`src/rtl/mips_cache_pkg.sv`:
```
// Shared types for the MIPS cache controller.
// Holds the write-buffer entry layout, drain FSM states and defaults.
package mips_cache_pkg;

    localparam int WB_DEPTH = 4;

    typedef enum logic [1:0] {
        WB_IDLE    = 2'd0,
        WB_PENDING = 2'd1,
        WB_WRITING = 2'd2
    } wb_state_t;

    typedef struct packed {
        logic [29:0] addr;
        logic [31:0] data;
        logic [3:0]  be;
    } wb_entry_t;

    // Overlay the enabled byte lanes of a new store onto an existing entry.
    function automatic wb_entry_t wb_merge(
        input wb_entry_t   old,
        input logic [31:0] data,
        input logic [3:0]  be
    );
        wb_entry_t res;
        res = old;
        for (int i = 0; i < 4; i++) begin
            if (be[i]) begin
                res.data[8*i +: 8] = data[8*i +: 8];
            end
        end
        res.be = old.be | be;
        return res;
    endfunction

endpackage

```
`src/rtl/mips_cache_write_buffer.sv`:
```
// Posted-write FIFO between the CPU data port and the Avalon bus.
// Merges repeated stores into the newest entry; drains on bus grant.
module mips_cache_write_buffer
    import mips_cache_pkg::*;
#(
    parameter int DEPTH = WB_DEPTH
) (
    input  logic        clk,
    input  logic        rst,
    input  logic [31:0] addr,
    input  logic        write_en,
    input  logic [31:0] writedata,
    input  logic [3:0]  byteenable,
    input  logic        active,
    input  logic        waitrequest,
    output logic [31:0] write_addr,
    output logic [31:0] write_data,
    output logic [3:0]  write_byteenable,
    output logic        write_writeenable,
    output logic [1:0]  state_out,
    output logic        full,
    output logic        empty
);

    localparam int AW = $clog2(DEPTH);
    localparam int CW = AW + 1;

    wb_entry_t       mem [DEPTH];
    logic [AW-1:0]   head;
    logic [AW-1:0]   tail;
    logic [AW-1:0]   last;
    logic [CW-1:0]   count;
    logic [CW-1:0]   count_nxt;
    wb_state_t       state;
    wb_state_t       state_nxt;

    logic            in_flight_tail;
    logic            merge;
    logic            enq;
    logic            pop;
    wb_entry_t       new_entry;
    wb_entry_t       merged;
    logic            unused_lsb;

    assign unused_lsb = ^addr[1:0];

    assign last  = tail - AW'(1);
    assign full  = (count == CW'(DEPTH));
    assign empty = (count == '0);

    // The newest entry is only in flight when it is also the head.
    assign in_flight_tail = (state == WB_WRITING) && (count == CW'(1));

    // Classify this cycle's store and detect a completed bus write.
    always_comb begin
        merge = write_en && !empty && !in_flight_tail
             && (mem[last].addr == addr[31:2]);
        enq   = write_en && !merge && !full;
        pop   = (state == WB_WRITING) && !waitrequest;
        count_nxt = count + CW'(enq) - CW'(pop);
        new_entry = '{addr: addr[31:2], data: writedata, be: byteenable};
        merged    = wb_merge(mem[last], writedata, byteenable);
    end

    // Storage, pointers and occupancy.
    always_ff @(posedge clk or negedge rst) begin
        if (!rst) begin
            head  <= '0;
            tail  <= '0;
            count <= '0;
            for (int i = 0; i < DEPTH; i++) begin
                mem[i] <= '0;
            end
        end else begin
            if (enq) begin
                mem[tail] <= new_entry;
                tail      <= tail + AW'(1);
            end
            if (merge) begin
                mem[last] <= merged;
            end
            if (pop) begin
                head <= head + AW'(1);
            end
            count <= count_nxt;
        end
    end

    // Drain FSM state register.
    always_ff @(posedge clk or negedge rst) begin
        if (!rst) begin
            state <= WB_IDLE;
        end else begin
            state <= state_nxt;
        end
    end

    // Drain FSM next-state logic.
    always_comb begin
        state_nxt = state;
        unique case (state)
            WB_IDLE: begin
                if (enq) begin
                    state_nxt = WB_PENDING;
                end
            end
            WB_PENDING: begin
                if (active) begin
                    state_nxt = WB_WRITING;
                end
            end
            WB_WRITING: begin
                if (pop) begin
                    state_nxt = (count_nxt == '0) ? WB_IDLE : WB_PENDING;
                end
            end
            default: state_nxt = WB_IDLE;
        endcase
    end

    // Bus-side outputs: head entry always visible, strobe only when writing.
    always_comb begin
        write_writeenable = (state == WB_WRITING);
        state_out         = state;
        write_addr        = '0;
        write_data        = '0;
        write_byteenable  = '0;
        if (!empty) begin
            write_addr       = {mem[head].addr, 2'b00};
            write_data       = mem[head].data;
            write_byteenable = mem[head].be;
        end
    end

endmodule

```
`config.mk`:
```
export PLATFORM = ihp-sg13g2
export DESIGN_NAME = mips_cache_write_buffer
export DESIGN_NICKNAME = d
export VERILOG_FILES = /design/src/rtl/mips_cache_pkg.sv /design/src/rtl/mips_cache_write_buffer.sv
export SDC_FILE = /design/constraint.sdc
export NUM_CORES = 1
export LEC_CHECK = 0
export BUFFER_PORTS_ARGS = -buffer_cell sg13g2_buf_1
export CAP_MARGIN = 20
export CORE_MARGIN = 24
export CORE_UTILIZATION = 55
export CTS_CLUSTER_SIZE = 7
export DETAILED_ROUTE_END_ITERATION = 7
export PLACE_DENSITY = 0.76
export SETUP_SLACK_MARGIN = 0.5
export SLEW_MARGIN = 40
export SYNTH_ARGS = -nofsm -noshare
export SYNTH_HDL_FRONTEND = slang
export SYNTH_SLANG_ARGS = --single-unit
```
`constraint.sdc`:
```
create_clock -name clk -period 3.5 [get_ports clk]
set_clock_uncertainty 0.2 [all_clocks]
set_input_delay 0.7 -clock clk [delete_from_list [all_inputs] [get_ports clk]]
set_output_delay 0.7 -clock clk [all_outputs]
set_load 0.02 [all_outputs]
```
==> flow_summary.toml <==
[synthesis]
ys_types = 33
synthXorXnorAreaFrac = 0.0140
avgSynthCellArea_um2 = 22.6
yosysSeqAreaShare = 0.431
syn_inst = 1372
synth_compound_area_frac = 0.0423
yosysMostFrequentCell = "mux2_1"
synth_comb_area_leader = "multiplexers"
ys_ff_latch = 273
yosys_warnings = 1
synth_simple_gate_area_frac = 0.0664
synth_top_area_share = 0.431
netlist_top_cells_area = "dfrbpq_1 43%, mux2_1 21%, mux4_1 15%"
synthFlopType = "dfrbpq_1"
synth_top_area_cell = "dfrbpq_1"
muxShareOfSynthArea = 0.364
syn_area_mm2 = 0.0311
netlist_top_cells_count = "362 x mux2_1, 273 x dfrbpq_1, 124 x mux4_1, 111 x buf_1, 72 x nor2b_1"

[floorplanning]
num_rows = 62
die_h_um = 286
initial_core_util = 0.558
dieArea_mm2 = 0.0816
placeableCoreArea_mm2 = 0.0557
taps = 0
io_pins = 146
die_x_um = 286

[routing]
wl_metal2_um = 32300
wl_metal3_um = 28200
wl_per_cell_um = 39.1
drc = 0
vias = 11562
drtIter0Drc = 594
drt-vias-per-instance = 7.26
dr.pass1.iters = 5
wl_um = 62200
drtAntennaViolNets = 0
route.metal4.wl_um = 1800

[timing]
final.period_utilization = 0.810
hold_violations = 0
max_clock_freq_ghz = 0.353
tns_ps = 0
setup_viol = 0
final_max_slew_viol_count = 0
fanout_violations = 0
rsz0062_at_grt = "no"
tightestPinTransition_ps = 715
maxSlewHeadroom = 0.715
period_minus_slack_ps = 2830

[placed_design]
dp_hpwl_um = 46500
place_inst = 1536
gp_congestion = 0.538
port_buffers = 141

[cells_and_area]
nFillCells = 2647
stdcell_count = 1593
syn_to_final_growth_pct = 8.29
finish.utilization = 0.604
final_layout_size_suffix_gt1_frac = 0.0716
nets = 1667
diodes = 0

[grt]
grt_pass1_vias = 12460
gr-usage-all-layers = 0.0982
grt_pass1_wl_um = 94100
grt_max_degree = 9
antenna_found_initial = 0
globalRouteOverflowTotal = 0

[cts]
cts_root_buf = "buf_8"
clk_latency_ps = 310
cts_tree = "done"
postCtsHoldBufs = 0
cts_made_buffers = 48
clockBufferDepth = 3
clkTransAtPathRegs_ps = 20
clock_sinks = 273
h-tree-depth = 3

[pwr]
ir_drop_mv = 13.2
p_per_area_mw_per_mm2 = 511
totalPowerFinal_mw = 17.2
p_leak_nw = 1640

[worst_hold_path]
hold_path.class = "flop to flop"

[worst_setup_path]
startpoint_type = "flop"
endpoint_kind = "flop"
cp_data_required_time_ps = 3490
slowest_stage = "dfrbpq_1"
cp_max_fo = 8
crit_chain = "buf_2, buf_2, mux2_1, a22oi_1, nand2_1, a221oi_1, nand4_1, buf_4, buf_1, o21ai_1, buf_2, buf_1, buf_1, mux2_1"
worstPathArrival_ps = 2820
crit_type = "flop to flop"
cpPeakStageDelay_ps = 320

[flow_run]
drv_cap = 0

[run_status]
status = "finished clean"
## repair_timing
item	in CTS	in global routing
pin swaps	1	3
resized for setup	3	16
setup buffers	3	5
setup endpoints to repair	181	143
## placed cells by master, fill, tap and decap left out, types with 40 or more instances in the layout
cell and instances:
inv_1 48, a221oi_1 41, dfrbpq_1 273, buf_2 43, mux4_1 124, nor2b_1 72
mux2_1 362, buf_16 40, buf_1 295, nand2_1 41
## cells by family after synthesis
family,count (synthesis)
muxes,486
other,1
AOI/OAI and AO/OA,119
buffers and inverters,234
xor gates and xnor gates,30
and+or+nand+nor,229
DFF,273
## registers in the layout (all words and copies together) (netlist names)
register	count
mem	264
count	3
head	2
tail	2
state_out	2
## where the power goes
group	switching (mW)	total, mW	internal [mW]
Sequential	0.804	7.16	6.36
Clock	0.963	2.81	1.84
Combinational	3.16	7.21	4.05
## cell type report
class	instances	area [um2]	share of cell area
tie cells	2	14.5	0.000431
clock buffers	49	2030	0.0602
repair buffers	356	2850	0.0846
multi-input cells	864	15100	0.449
flip-flops and latches	273	13400	0.398
inverters	49	269	0.00798
## worst max-delay path, delay by kind of cell (launching register included)
kind                   cells  cell delay, ps
muxes                      2             390
and+or+nand+nor            2             230
DFF                        1             320
AOI/OAI and AO/OA          3             440
buffers and inverters      7            1120
## per-stage QoR
stage                     area [um2]  worst slack [ps]  hold WS [ps]
after floorplan                31100              1160          71.7
after global placement         31500               395          81.5
after detailed placement       31500               335          92.0
after CTS                      33600               539          99.0
after global routing           33600               508           114
final                          33600               667          98.3
## path summary, 6_finish.rpt
path,start,slack [ps],cells after the start,to
worst min-delay path,mem[193],100,2,mem[193]
max in group asynchronous,rst,1670,5,mem[122]
worst max-delay path,tail[1],670,14,mem[124]
worst max register to register,tail[1],670,14,mem[124]
worst min register to register,mem[193],100,2,mem[193]
min in group asynchronous,rst,780,2,mem[36]
## routing by layer
layer / vias up / share of wire / GRT usage
Metal1: 5787 / - / -
Metal2: 5525 / 0.52 / 0.237
Metal3: 250 / 0.45 / 0.160
Metal4: 0 / 0.029 / 0.00337
Metal5: - / 0 / 0
Power figures use the tool's default switching activity.
